**src/rtl/booth_mac_accumulator.sv**
```systemverilog
// Frame accumulator for signed 16-bit Booth products: sums N_TERMS products, then holds the result until downstream accepts it.
// Define BOOTH_MAC_SAT_EN for saturating addition with a sticky ovf flag; otherwise the sum wraps and ovf is 0.
module booth_mac_accumulator #(
  parameter int N_TERMS = 4,
  parameter int ACC_W   = 24
) (
  input  logic                    clk,
  input  logic                    rst_n,
  input  logic signed [15:0]      prod_data,
  input  logic                    prod_valid,
  output logic                    prod_ready,
  input  logic                    clear,
  output logic signed [ACC_W-1:0] acc_data,
  output logic                    acc_valid,
  input  logic                    acc_ready,
  output logic                    ovf
);

  localparam int DATA_W = 16;
  localparam logic [7:0] LAST_TERM = 8'(N_TERMS - 1);

  typedef enum logic {ACCUM = 1'b0, HOLD = 1'b1} state_t;

  state_t                  state, state_nxt;
  logic signed [ACC_W-1:0] acc, acc_nxt, acc_data_nxt, sum;
  logic [7:0]              cnt, cnt_nxt;
  logic                    ovf_q, ovf_nxt, ovf_add;

`ifdef BOOTH_MAC_SAT_EN
  // Returns {overflow, clamped sum}; one guard bit exposes signed overflow.
  function automatic logic [ACC_W:0] sat_add(input logic signed [ACC_W-1:0] a,
                                             input logic signed [DATA_W-1:0] b);
    logic signed [ACC_W:0] ext;
    ext = {a[ACC_W-1], a} + {{(ACC_W+1-DATA_W){b[DATA_W-1]}}, b};
    if (ext[ACC_W] != ext[ACC_W-1])
      sat_add = {1'b1, ext[ACC_W], {(ACC_W-1){~ext[ACC_W]}}};
    else
      sat_add = {1'b0, ext[ACC_W-1:0]};
  endfunction

  assign {ovf_add, sum} = sat_add(acc, prod_data);
  assign ovf = ovf_q;
`else
  function automatic logic signed [ACC_W-1:0] wrap_add(input logic signed [ACC_W-1:0] a,
                                                       input logic signed [DATA_W-1:0] b);
    wrap_add = a + {{(ACC_W-DATA_W){b[DATA_W-1]}}, b};
  endfunction

  assign sum     = wrap_add(acc, prod_data);
  assign ovf_add = 1'b0;
  assign ovf     = 1'b0;
`endif

  assign prod_ready = rst_n && (state == ACCUM) && !clear;
  assign acc_valid  = (state == HOLD);

  always_comb begin
    state_nxt    = state;
    acc_nxt      = acc;
    cnt_nxt      = cnt;
    acc_data_nxt = acc_data;
    ovf_nxt      = ovf_q;
    if (clear) begin
      state_nxt = ACCUM;
      acc_nxt   = '0;
      cnt_nxt   = '0;
      ovf_nxt   = 1'b0;
    end else begin
      case (state)
        ACCUM: begin
          if (prod_valid) begin
            acc_nxt = sum;
            ovf_nxt = ovf_q | ovf_add;
            if (cnt == LAST_TERM) begin
              state_nxt    = HOLD;
              acc_data_nxt = sum;
            end else begin
              cnt_nxt = cnt + 8'd1;
            end
          end
        end
        HOLD: begin
          if (acc_ready) begin
            state_nxt = ACCUM;
            acc_nxt   = '0;
            cnt_nxt   = '0;
            ovf_nxt   = 1'b0;
          end
        end
        default: state_nxt = ACCUM;
      endcase
    end
  end

  // State and result registers
  always_ff @(posedge clk or negedge rst_n) begin
    if (!rst_n) begin
      state    <= ACCUM;
      acc      <= '0;
      cnt      <= '0;
      acc_data <= '0;
      ovf_q    <= 1'b0;
    end else begin
      state    <= state_nxt;
      acc      <= acc_nxt;
      cnt      <= cnt_nxt;
      acc_data <= acc_data_nxt;
      ovf_q    <= ovf_nxt;
    end
  end

endmodule

```
**config.mk**
```make
export PLATFORM = asap7
export DESIGN_NAME = booth_mac_accumulator
export DESIGN_NICKNAME = d
export VERILOG_FILES = /design/src/rtl/booth_mac_accumulator.sv
export SDC_FILE = /design/constraint.sdc
export NUM_CORES = 1
export LEC_CHECK = 0
export BUFFER_PORTS_ARGS = -buffer_cell BUFx2_ASAP7_75t_R
export CAP_MARGIN = 0
export CORE_MARGIN = 2
export CORE_UTILIZATION = 45
export CORNER = TC
export CTS_CLUSTER_DIAMETER = 25
export DETAILED_ROUTE_END_ITERATION = 10
export PLACE_DENSITY = 0.69
export SKIP_LAST_GASP = 1
export SLEW_MARGIN = 20
export SYNTH_ARGS = -nofsm -noshare
export SYNTH_HDL_FRONTEND = slang
export SYNTH_SLANG_ARGS = --single-unit
```
**constraint.sdc**
```tcl
# times in ps, capacitances in fF
create_clock -name clk -period 840 [get_ports clk]
set_clock_uncertainty 10 [all_clocks]
set_input_delay 168 -clock clk [delete_from_list [all_inputs] [get_ports clk]]
set_output_delay 168 -clock clk [all_outputs]
set_load 10 [all_outputs]
```
After elaboration in Yosys (flattened, before gate mapping) --
Index checks and enable logic that the tools add are counted. W data, S select, Z words.
Operators by class: $lt $le $gt $ge 0, muxes and demuxes 14, shift operators 0, equality and inequality tests 4, $mul 0, reduce and logical (&&, ||, !) cells 6, bitwise operators 2, divide/modulo/power cells 0, $add $sub $neg 2
Operators by type and width (number):
- $mux W24 | 3
- $pmux W24 S2 | 1
- $mux W8 | 4
- $add A24 B24 Y24 | 1
- $pmux W8 S2 | 1
- $ne A3 B3 Y1 const B | 3
- $add A8 B1 Y8 const B | 1
- $eq A8 B2 Y1 const B | 1
- $mux W1 | 4
- $reduce_and A4 Y1 | 1
- $reduce_and A3 Y1 | 1
- $logic_and A1 B1 Y1 | 2
- $not A1 Y1 | 2
- $pmux W1 S2 | 1
- $reduce_and A2 Y1 | 1
- $logic_not A1 Y1 | 1
Word-level totals: output and inout bits 27, memory bits (writable) 0, logic and storage cells 32, input bits 21, memories kept 0, memory bits (read-only) 0, register bits 57, bits in latches 0

Logic depth before layout (Yosys ltp) --
Gate-level depths: netlist of run 1.
depth in word-level cells 5, depth in mapped cells 11, mapped depth without buffers 11

Worst setup path after synthesis of run 1 --
Ideal clock, no wire load.
path kind input port to flip-flop, start input port prod_data[0], end register acc[14], path slack 366.5 ps, data arrival time 441.5 ps, buffers on the path 0, library setup time 22.0 ps, stages on the path 10, required time 808.0 ps, path through AND2x2 -> FAx1 -> INVx1 -> MAJx2 -> MAJx2 -> AO22x1 -> AOI221x1 -> OAI21x1 -> XOR2x2 -> AO32x1
Between the ends: longest elaborated chain between the ends 4
RTL lines:
- start: declaration | line 9 | input logic signed [15:0] prod_data,
- $add A24 B24 Y24 | line 46 | wrap_add = a + {{(ACC_W-DATA_W){b[DATA_W-1]}}, b};
- $mux W24 | line 71 | if (prod_valid) begin
- $pmux W24 S2 | line 69 | case (state)
- $mux W24 | line 63 | if (clear) begin
- end signal: assignment | line 105 | acc <= acc_nxt;
- end: declaration | line 25 | logic signed [ACC_W-1:0] acc, acc_nxt, acc_data_nxt, sum;
Every way passes these cells. The select of a mux whose other input is x is not followed. A chain may end at the register's enable or synchronous reset.

Final worst setup path of run 1 --
start input port prod_data[15], end register acc[22]
Same word-level chain as after synthesis.

==> impl_metrics.env, run 1 <==
export IMPL_status="finished clean"
export IMPL_drtIter0Drc=137
export IMPL_yosys_most_used_dff="DFFASRHQNx1"
export IMPL_layout_commonest_cell="INVx1"
export IMPL_synth_top_area_share_pct=31.7
export IMPL_ys_types=41
export IMPL_fmax_ghz=1.94
export IMPL_globalRouteTotalUtil_pct=6.72
export IMPL_fill_cells=768
export IMPL_hpwl_um=1070
export IMPL_synth_area_leaders="DFFASRHQNx1 (32%), XNOR2x2 (6.6%), AO21x1 (6.3%)"
export IMPL_port_buffers=46
export IMPL_post_cts_setup_buffers=0
export IMPL_cts_root_buf="BUFx4"
export IMPL_cp_data_required_time_ps=885
export IMPL_dr_pass1_iters=4
export IMPL_layout_drive_gt1_share_pct=33.5
export IMPL_min_period_over_period_pct=61.2
export IMPL_synth_area_um2=68.1
export IMPL_critPathSlowestCell="INVx1"
export IMPL_gp_congestion=0.568
export IMPL_min_path_type="reg2reg"
export IMPL_critPathArrivalTime_ps=559
export IMPL_dp_cells=692
export IMPL_setup_ws_ps=326
export IMPL_antenna_left=0
export IMPL_start_util_pct=47.0
export IMPL_dieWidth_um=16.3
export IMPL_routedWlPerCell_um=2.07
export IMPL_timing_final_max_slew_violations=0
export IMPL_slowest_delay_ps=75
export IMPL_setup_viol=0
export IMPL_wl_m2_um=571
export IMPL_worst_ir_drop_vdd_mv=1.22
export IMPL_grt_pass1_vias=4723
export IMPL_cts_resized=0
export IMPL_num_vias=5188
export IMPL_tns_ps=0
export IMPL_place_ws_ps=271
export IMPL_insertion_delay_ps=63
export IMPL_path_buf_inv=2
export IMPL_wirelength_um=1460
export IMPL_rrSetupSlack_ps=407
export IMPL_total_power_uw=423
export IMPL_dpl_cell_area_um2=74.4
export IMPL_cts_tree="done"
export IMPL_powerDensity_nw_per_um2=5570
export IMPL_grt_max_degree=58
export IMPL_utilization_pct=52.4
export IMPL_fp_row_count=44
export IMPL_syn2layout_area_growth_pct=11.4
export IMPL_cp_max_fo=37
export IMPL_multi_input_area_um2=41.0
export IMPL_cts_buffers=9
export IMPL_die_h_um=16.3
export IMPL_crit_family="compound AO/OA/AOI/OAI gates"
export IMPL_cp_start_kind="input port"
export IMPL_layout_common_cells="INVx1 (75), DFFASRHQNx1 (57), TIEHIx1 (57), AO21x1 (49), BUFx2 (47)"
export IMPL_seqCellArea_um2=21.6
export IMPL_clockBufferDepth=2
export IMPL_whs_ps=52.7
export IMPL_finalHoldViolCount=0
export IMPL_leakage_nw=53.6
export IMPL_period_needed_ps=514
export IMPL_m4RoutedLength_um=135
export IMPL_io_pins=48
export IMPL_vias_per_cell=7.35
export IMPL_cts_sinks=57
export IMPL_synth_area_leader_cell="DFFASRHQNx1"
export IMPL_route_m3_wl_um=706
export IMPL_clk_pin_slew_ps=19
export IMPL_rsz0062_at_grt="no"
export IMPL_dieArea_um2=266
export IMPL_nNetsFinal=637
export IMPL_cp_cell_sequence="BUFx2 > INVx1 > OA22x2 > AOI21x1 > AOI21x1 > OA22x2 > OA21x2 > OA211x2 > OR3x1"
export IMPL_fin_area_um2=75.9
export IMPL_grt_overflow_total=0
export IMPL_yosys_register_bits=57
export IMPL_core_area_um2=145
export IMPL_layoutNonFillerInstCount=706
export IMPL_synth_warnings=1
export IMPL_drc=0
export IMPL_maxCapViolCount=0
export IMPL_ys_seq_area_share_pct=31.7
export IMPL_tightestPinTransition_ps=226
export IMPL_ctsHoldBuffers=0
export IMPL_slew_headroom_pct=29.5
export IMPL_end_kind="flop"
export IMPL_crit_type="in2reg"
export IMPL_diodes=0
export IMPL_synthArstFlopShare_pct=100
export IMPL_grt_pass1_wl_um=2320
export IMPL_synthCells=528
export IMPL_htreeDepth=3
export IMPL_synth_area_per_cell_um2=0.129
[worst paths after layout]
kind | startpoint | to | depth (start not counted)
worst max register to register | acc[0] | acc[14] | 11
worst min-delay path | acc_data[21] | acc_data[21] | 1
worst max-delay path | prod_data[15] | acc[22] | 9
min in group asynchronous | rst_n | acc[4] | 2
max in group asynchronous | rst_n | acc_data[18] | 2
worst min register to register | acc_data[21] | acc_data[21] | 1
[sequential cells by signal, indices dropped and copies added (netlist names)]
signal / flops
acc_valid: 1
cnt: 8
acc_data: 24
acc: 24
[cell usage after synthesis, drive strengths merged (2+ instances only)]
| cell type | n |
|---|---|
| OAI22 | 7 |
| NAND2 | 19 |
| AOI211 | 5 |
| INV | 75 |
| DFFASRHQN | 57 |
| AO22 | 5 |
| NOR2 | 12 |
| XOR2 | 11 |
| OA21 | 26 |
| AOI221 | 2 |
| AND5 | 2 |
| NOR3 | 7 |
| AO221 | 4 |
| AO21 | 49 |
| MAJ | 8 |
| OR2 | 14 |
| BUF | 27 |
| AND2 | 34 |
| OA22 | 2 |
| OR4 | 4 |
| AO32 | 9 |
| AO31 | 2 |
| OR5 | 2 |
| AO211 | 3 |
| OA211 | 15 |
| AND3 | 33 |
| OAI21 | 18 |
| AND4 | 12 |
| XNOR2 | 30 |
| OR3 | 21 |
| AOI21 | 6 |
[area by class of cell]
class	instances	area share [%]
Clock inverter	2	0.211
Timing Repair Buffer	47	4.53
Inverter	75	4.32
Clock buffer	12	1.80
Tap cell	88	3.38
Sequential cell	57	28.5
Tie cell	58	3.34
Multi-Input combinational cell	367	54.0
[worst register-to-register path, stage by stage (launching register included)]
cell	delay, ps
DFFASRHQNx1	72
INVx1	18
AND2x2	26
FAx1	32
INVx1	18
MAJx2	31
MAJx2	33
AO22x1	36
AOI221x1	40
OAI21x1	30
XOR2x2	44
AO32x1	24
[where the power goes]
| group | internal, mW | switching (mW) |
|---|---|---|
| logic | 0.100 | 0.146 |
| registers | 0.0963 | 0.0201 |
| clock network | 0.0303 | 0.0301 |
| total | 0.227 | 0.196 |
[metal layers]
layer	vias to the layer above	track usage (%)	share of wire (%)
M7	-	0	0
M6	0	0	0
M5	0	2.17	3.2
M4	38	2.22	9.2
M3	289	13.4	48
M2	2923	14.9	39
M1	1938	-	-
[kinds of logic (layout without fill, tap and decap cells)]
kind of cell | Yosys count | in the layout | share of synthesized area [%]
flip-flops | 57 | 57 | 31.7
AND/OR/NAND/NOR | 160 | 160 | 21.8
adder cells (fa/ha/maj) | 9 | 9 | 1.84
AO/OA/AOI/OAI | 157 | 157 | 26.8
buffers and inverters | 102 | 136 | 8.04
XOR/XNOR | 41 | 41 | 9.69
other | 2 | 58 | 0.128
No activity file was read; power rests on OpenSTA's default activity.
==> inputs of run 2 (changes only) <==
--- a/config.mk
+++ b/config.mk
@@ -12,7 +12,7 @@
 export CORNER = TC
 export CTS_CLUSTER_DIAMETER = 25
 export DETAILED_ROUTE_END_ITERATION = 10
-export PLACE_DENSITY = 0.69
+export PLACE_DENSITY = 0.71
 export SKIP_LAST_GASP = 1
 export SLEW_MARGIN = 20
 export SYNTH_ARGS = -nofsm -noshare
==> constraint.sdc (replaced) <==
# times in ps, capacitances in fF
create_clock -name clk -period 456 [get_ports clk]
set_clock_uncertainty 10 [all_clocks]
set_input_delay 91.2 -clock clk [delete_from_list [all_inputs] [get_ports clk]]
set_output_delay 91.2 -clock clk [all_outputs]
set_load 10 [all_outputs]
==> impl_metrics.env, run 2 (synthesized netlist as in run 1, its figures left out) <==
export IMPL_status="finished clean"
export IMPL_rrSetupSlack_ps=40
export IMPL_worst_ir_drop_vdd_mv=2.50
export IMPL_start_util_pct=47.0
export IMPL_critPathArrivalTime_ps=463
export IMPL_num_vias=5180
export IMPL_cts_tree="done"
export IMPL_min_period_over_period_pct=91.2
export IMPL_cts_buffers=9
export IMPL_comb_power_share_pct=57.1
export IMPL_reg2reg_from="acc[0]"
export IMPL_vias_per_cell=7.22
export IMPL_total_power_uw=798
export IMPL_fp_row_count=44
export IMPL_min_path_type="in2reg"
export IMPL_drtIter0Drc=106
export IMPL_drc=0
export IMPL_layout_commonest_cell="INVx1"
export IMPL_whs_path_depth=3
export IMPL_timing_final_max_slew_violations=0
export IMPL_finalHoldViolCount=0
export IMPL_period_needed_ps=416
export IMPL_htreeDepth=3
export IMPL_holdPathEnd="acc_valid"
export IMPL_seq_power_share_pct=26.8
export IMPL_dr_pass1_iters=4
export IMPL_end_kind="flop"
export IMPL_cp_data_required_time_ps=503
export IMPL_rsz0062_at_grt="no"
export IMPL_crit_type="reg2reg"
export IMPL_routedWlPerCell_um=2.07
export IMPL_port_buffers=46
export IMPL_worstHoldStart="acc_ready"
export IMPL_grt_max_degree=58
export IMPL_grt_pass1_vias=4817
export IMPL_cts_sinks=57
export IMPL_hpwl_um=1100
export IMPL_nNetsFinal=646
export IMPL_grt_pass1_wl_um=2370
export IMPL_intPower_uw=436
export IMPL_layout_common_cells="INVx1 (75), DFFASRHQNx1 (57), TIEHIx1 (57), AO21x1 (49), BUFx2 (48)"
export IMPL_clockBufferDepth=2
export IMPL_p_sw_share_pct=45.4
export IMPL_leakage_nw=55.3
export IMPL_post_cts_setup_buffers=0
export IMPL_core_area_um2=145
export IMPL_wirelength_um=1480
export IMPL_globalRouteTotalUtil_pct=6.84
export IMPL_tightestPinTransition_ps=178
export IMPL_ctsHoldBuffers=0
export IMPL_io_pins=48
export IMPL_slew_headroom_pct=44.5
export IMPL_fmax_ghz=2.40
export IMPL_antenna_left=0
export IMPL_syn2layout_area_growth_pct=13.1
export IMPL_maxCapViolCount=0
export IMPL_gp_congestion=0.556
export IMPL_grt_overflow_total=0
export IMPL_powerDensity_nw_per_um2=10300
export IMPL_cp_start_kind="flop"
export IMPL_cts_resized=0
export IMPL_dieArea_um2=266
export IMPL_cts_root_buf="BUFx4"
export IMPL_clkPwrFrac_pct=16.0
export IMPL_r2r_end="acc_data[20]"
export IMPL_top_regs="acc (24), acc_data (24), cnt (8)"
export IMPL_cp_max_fo=4
export IMPL_reg2reg_depth=12
export IMPL_switching_power_uw=362
export IMPL_layout_drive_gt1_share_pct=34.7
export IMPL_dieWidth_um=16.3
export IMPL_tns_ps=0
export IMPL_die_h_um=16.3
export IMPL_insertion_delay_ps=63
export IMPL_diodes=0
export IMPL_clk_pin_slew_ps=20
export IMPL_setup_viol=0
## run 2: cell count changes in the layout (fill, tap and decap cells not counted)
cell	change
BUFx2	+1
INVx4	-1
BUFx3	+9
BUFx8	+2
## run 2: how the worst max path moves through the flow
stage,from,to
6_report,acc[0],acc_data[20]
2_1_floorplan,prod_data[0],acc[14]
5_1_grt,acc[0],acc_data[20]
3_3_place_gp,prod_data[0],acc[20]
3_5_place_dp,prod_data[0],acc[20]
4_1_cts,acc[0],acc_data[20]
## run 2: final cells by class
cell class / instances / area (um^2)
sequential: 57 / 21.6
inverter: 75 / 3.28
tap: 88 / 2.57
timing repair buffer: 56 / 4.23
clock buffer: 15 / 1.79
fill: 746 / 67.9
clock inverter: 1 / 0.0729
multi-input combinational: 367 / 41.0
tie: 58 / 2.54
## run 2: layer usage
metal	up-vias	part of all wire, %	routed length (um)	GRT usage (%)
M5	0	3.4	51	2.36
M4	41	9.9	147	1.72
M6	0	0	0	0
M2	2875	38	558	15.5
M3	306	49	726	13.7
M7	-	0	0	0
M1	1958	-	-	-
## run 2: power by group through the flow
stage          Sequential [mW]  Combinational (mW)  Clock (mW)
2_1_floorplan            0.203               0.402           0
3_3_place_gp             0.217               0.453           0
3_5_place_dp             0.217               0.456           0
4_1_cts                  0.214               0.458       0.130
5_1_grt                  0.217               0.474       0.136
6_report                 0.214               0.456       0.128
## run 2: metrics by stage
step | util [%] | setup WS (ps) | std cells | hold slack, ps | instance area, um^2
6_report | 53.1 | 39.9 | 717 | 47.7 | 77.1
5_1_grt | 53.1 | 28.6 | 717 | 44.2 | 77.1
4_1_cts | 53.1 | 41.4 | 717 | 45.8 | 77.1
3_5_place_dp | 51.9 | 17.5 | 701 | 54.6 | 75.2
3_3_place_gp | 51.9 | 20.3 | 701 | 53.4 | 75.2
2_1_floorplan | - | 59.3 | 584 | 50.7 | 70.6
## run 2: critical path, cell delays in order (launching register included)
cell         delay, ps
DFFASRHQNx1         72
INVx1               17
AND2x2              25
FAx1                29
INVx1               17
MAJx2               30
MAJx2               28
BUFx3               21
AO21x1              34
AO21x1              37
OR2x2               30
AO21x1              22
OA211x2             36
==> inputs of run 3 (changes only) <==
--- a/config.mk
+++ b/config.mk
@@ -7,12 +7,14 @@
 export LEC_CHECK = 0
 export BUFFER_PORTS_ARGS = -buffer_cell BUFx2_ASAP7_75t_R
 export CAP_MARGIN = 0
+export CELL_PAD_IN_SITES_DETAIL_PLACEMENT = 1
+export CELL_PAD_IN_SITES_GLOBAL_PLACEMENT = 1
 export CORE_MARGIN = 2
-export CORE_UTILIZATION = 45
+export CORE_UTILIZATION = 44
 export CORNER = TC
 export CTS_CLUSTER_DIAMETER = 25
 export DETAILED_ROUTE_END_ITERATION = 10
-export PLACE_DENSITY = 0.71
+export PLACE_DENSITY_LB_ADDON = 0.3
 export SKIP_LAST_GASP = 1
 export SLEW_MARGIN = 20
 export SYNTH_ARGS = -nofsm -noshare
==> impl_metrics.env, run 3 (synthesized netlist as in run 1, its figures left out) <==
export IMPL_cp_start_kind="flop"
export IMPL_ctsHoldBuffers=0
export IMPL_status="finished clean"
export IMPL_grt_max_degree=43
export IMPL_cts_buffers=9
export IMPL_fp_row_count=45
export IMPL_drtIter0Drc=113
export IMPL_finalHoldViolCount=0
export IMPL_num_vias=5254
export IMPL_top_regs="acc (24), acc_data (24), cnt (8)"
export IMPL_layout_commonest_cell="INVx1"
export IMPL_port_buffers=46
export IMPL_reg2reg_from="acc[0]"
export IMPL_cp_max_fo=4
export IMPL_grt_pass1_vias=5038
export IMPL_place_ws_ps=8.17
export IMPL_r2r_end="acc[20]"
export IMPL_cts_tree="done"
export IMPL_worst_ir_drop_vdd_mv=1.96
export IMPL_wirelength_um=1640
export IMPL_leakage_nw=55.6
export IMPL_seq_power_share_pct=26.9
export IMPL_routedWlPerCell_um=2.27
export IMPL_min_path_type="in2async"
export IMPL_p_sw_share_pct=46.2
export IMPL_timing_final_max_slew_violations=0
export IMPL_rsz0062_at_grt="no"
export IMPL_cts_sinks=57
export IMPL_diodes=0
export IMPL_die_h_um=16.4
export IMPL_layoutNonFillerInstCount=721
export IMPL_grt_pass1_wl_um=2590
export IMPL_slew_headroom_pct=53.0
export IMPL_fill_cells=1070
export IMPL_setup_viol=0
export IMPL_switching_power_uw=369
export IMPL_clockBufferDepth=2
export IMPL_period_needed_ps=425
export IMPL_min_period_over_period_pct=93.3
export IMPL_htreeDepth=3
export IMPL_layout_common_cells="INVx1 (75), DFFASRHQNx1 (57), TIEHIx1 (57), AO21x1 (49), BUFx2 (47)"
export IMPL_reg2reg_depth=12
export IMPL_syn2layout_area_growth_pct=13.4
export IMPL_layout_drive_gt1_share_pct=34.9
export IMPL_dieArea_um2=270
export IMPL_dr_pass1_iters=2
export IMPL_insertion_delay_ps=64
export IMPL_start_util_pct=45.4
export IMPL_end_kind="flop"
export IMPL_core_area_um2=150
export IMPL_drc=0
export IMPL_dp_cells=705
export IMPL_globalRouteTotalUtil_pct=7.44
export IMPL_powerDensity_nw_per_um2=10300
export IMPL_maxCapViolCount=0
export IMPL_fmax_ghz=2.35
export IMPL_comb_power_share_pct=57.4
export IMPL_critPathArrivalTime_ps=472
export IMPL_clkPwrFrac_pct=15.7
export IMPL_intPower_uw=430
export IMPL_post_cts_setup_buffers=0
export IMPL_gp_congestion=0.576
export IMPL_cp_data_required_time_ps=503
export IMPL_tns_ps=0
export IMPL_rrSetupSlack_ps=31
export IMPL_cts_root_buf="BUFx4"
export IMPL_clk_pin_slew_ps=22
export IMPL_dieWidth_um=16.4
export IMPL_crit_type="reg2reg"
export IMPL_vias_per_cell=7.29
export IMPL_antenna_left=0
export IMPL_nNetsFinal=648
export IMPL_io_pins=48
export IMPL_grt_overflow_total=0
export IMPL_setup_ws_ps=30.5
export IMPL_hpwl_um=1260
export IMPL_tightestPinTransition_ps=150
export IMPL_cts_resized=0
[run 3: layout make-up]
| cell class | instances | area (um^2) | area share [%] |
|---|---|---|---|
| inverters | 75 | 3.28 | 4.24 |
| multi-input cells | 367 | 41.0 | 53.0 |
| repair buffers | 58 | 4.46 | 5.77 |
| clock buffers | 13 | 1.57 | 2.04 |
| tie cells | 58 | 2.54 | 3.28 |
| clock inverters | 3 | 0.248 | 0.321 |
| flip-flops and latches | 57 | 21.6 | 28.0 |
| well taps | 90 | 2.62 | 3.39 |
[run 3: per-layer routing]
metal | wire (um) | vias up | track usage (%)
M1 | - | 1964 | -
M2 | 622 | 3015 | 16.1
M3 | 834 | 233 | 15.7
M4 | 129 | 42 | 1.78
M5 | 51 | 0 | 2.35
M6 | 0 | 0 | 0
M7 | 0 | - | 0
[run 3: worst max-delay path by stage]
stage                      start       to  slack (ps)  cells after the start
finish                    acc[0]  acc[20]          31                     12
global route              acc[0]  acc[20]          20                     12
CTS                       acc[0]  acc[20]          32                     12
detailed placement  prod_data[0]  acc[20]           8                     12
global placement    prod_data[0]  acc[20]          20                     12
floorplan           prod_data[0]  acc[14]          59                     10
[run 3: metrics by stage]
step / util (%) / instance area, um^2 / hold slack [ps] / power (mW)
after global placement: 50.2 / 75.5 / 53.6 / 0.672
after global routing: 51.5 / 77.3 / 20.4 / 0.829
after floorplan: - / 70.6 / 50.7 / 0.605
after CTS: 51.5 / 77.3 / 23.6 / 0.804
final: 51.5 / 77.3 / 22.1 / 0.800
after detailed placement: 50.2 / 75.5 / 55.0 / 0.679
[run 3: power by group through the flow]
stage	registers, mW	clock network, mW	logic, mW
after floorplan	0.203	0	0.402
after global placement	0.217	0	0.456
after detailed placement	0.218	0	0.460
after CTS	0.215	0.127	0.462
after global routing	0.218	0.133	0.478
final	0.215	0.126	0.459
[run 3: critical path, cell delays in order (launching register included)]
cell and delay [ps]:
DFFASRHQNx1 72, INVx1 16, AND2x2 25, FAx1 33, INVx1 18, MAJx2 31
MAJx2 29, BUFx3 21, AO21x1 34, AO21x1 38, OR3x1 39, AND4x1 21
AO221x1 30
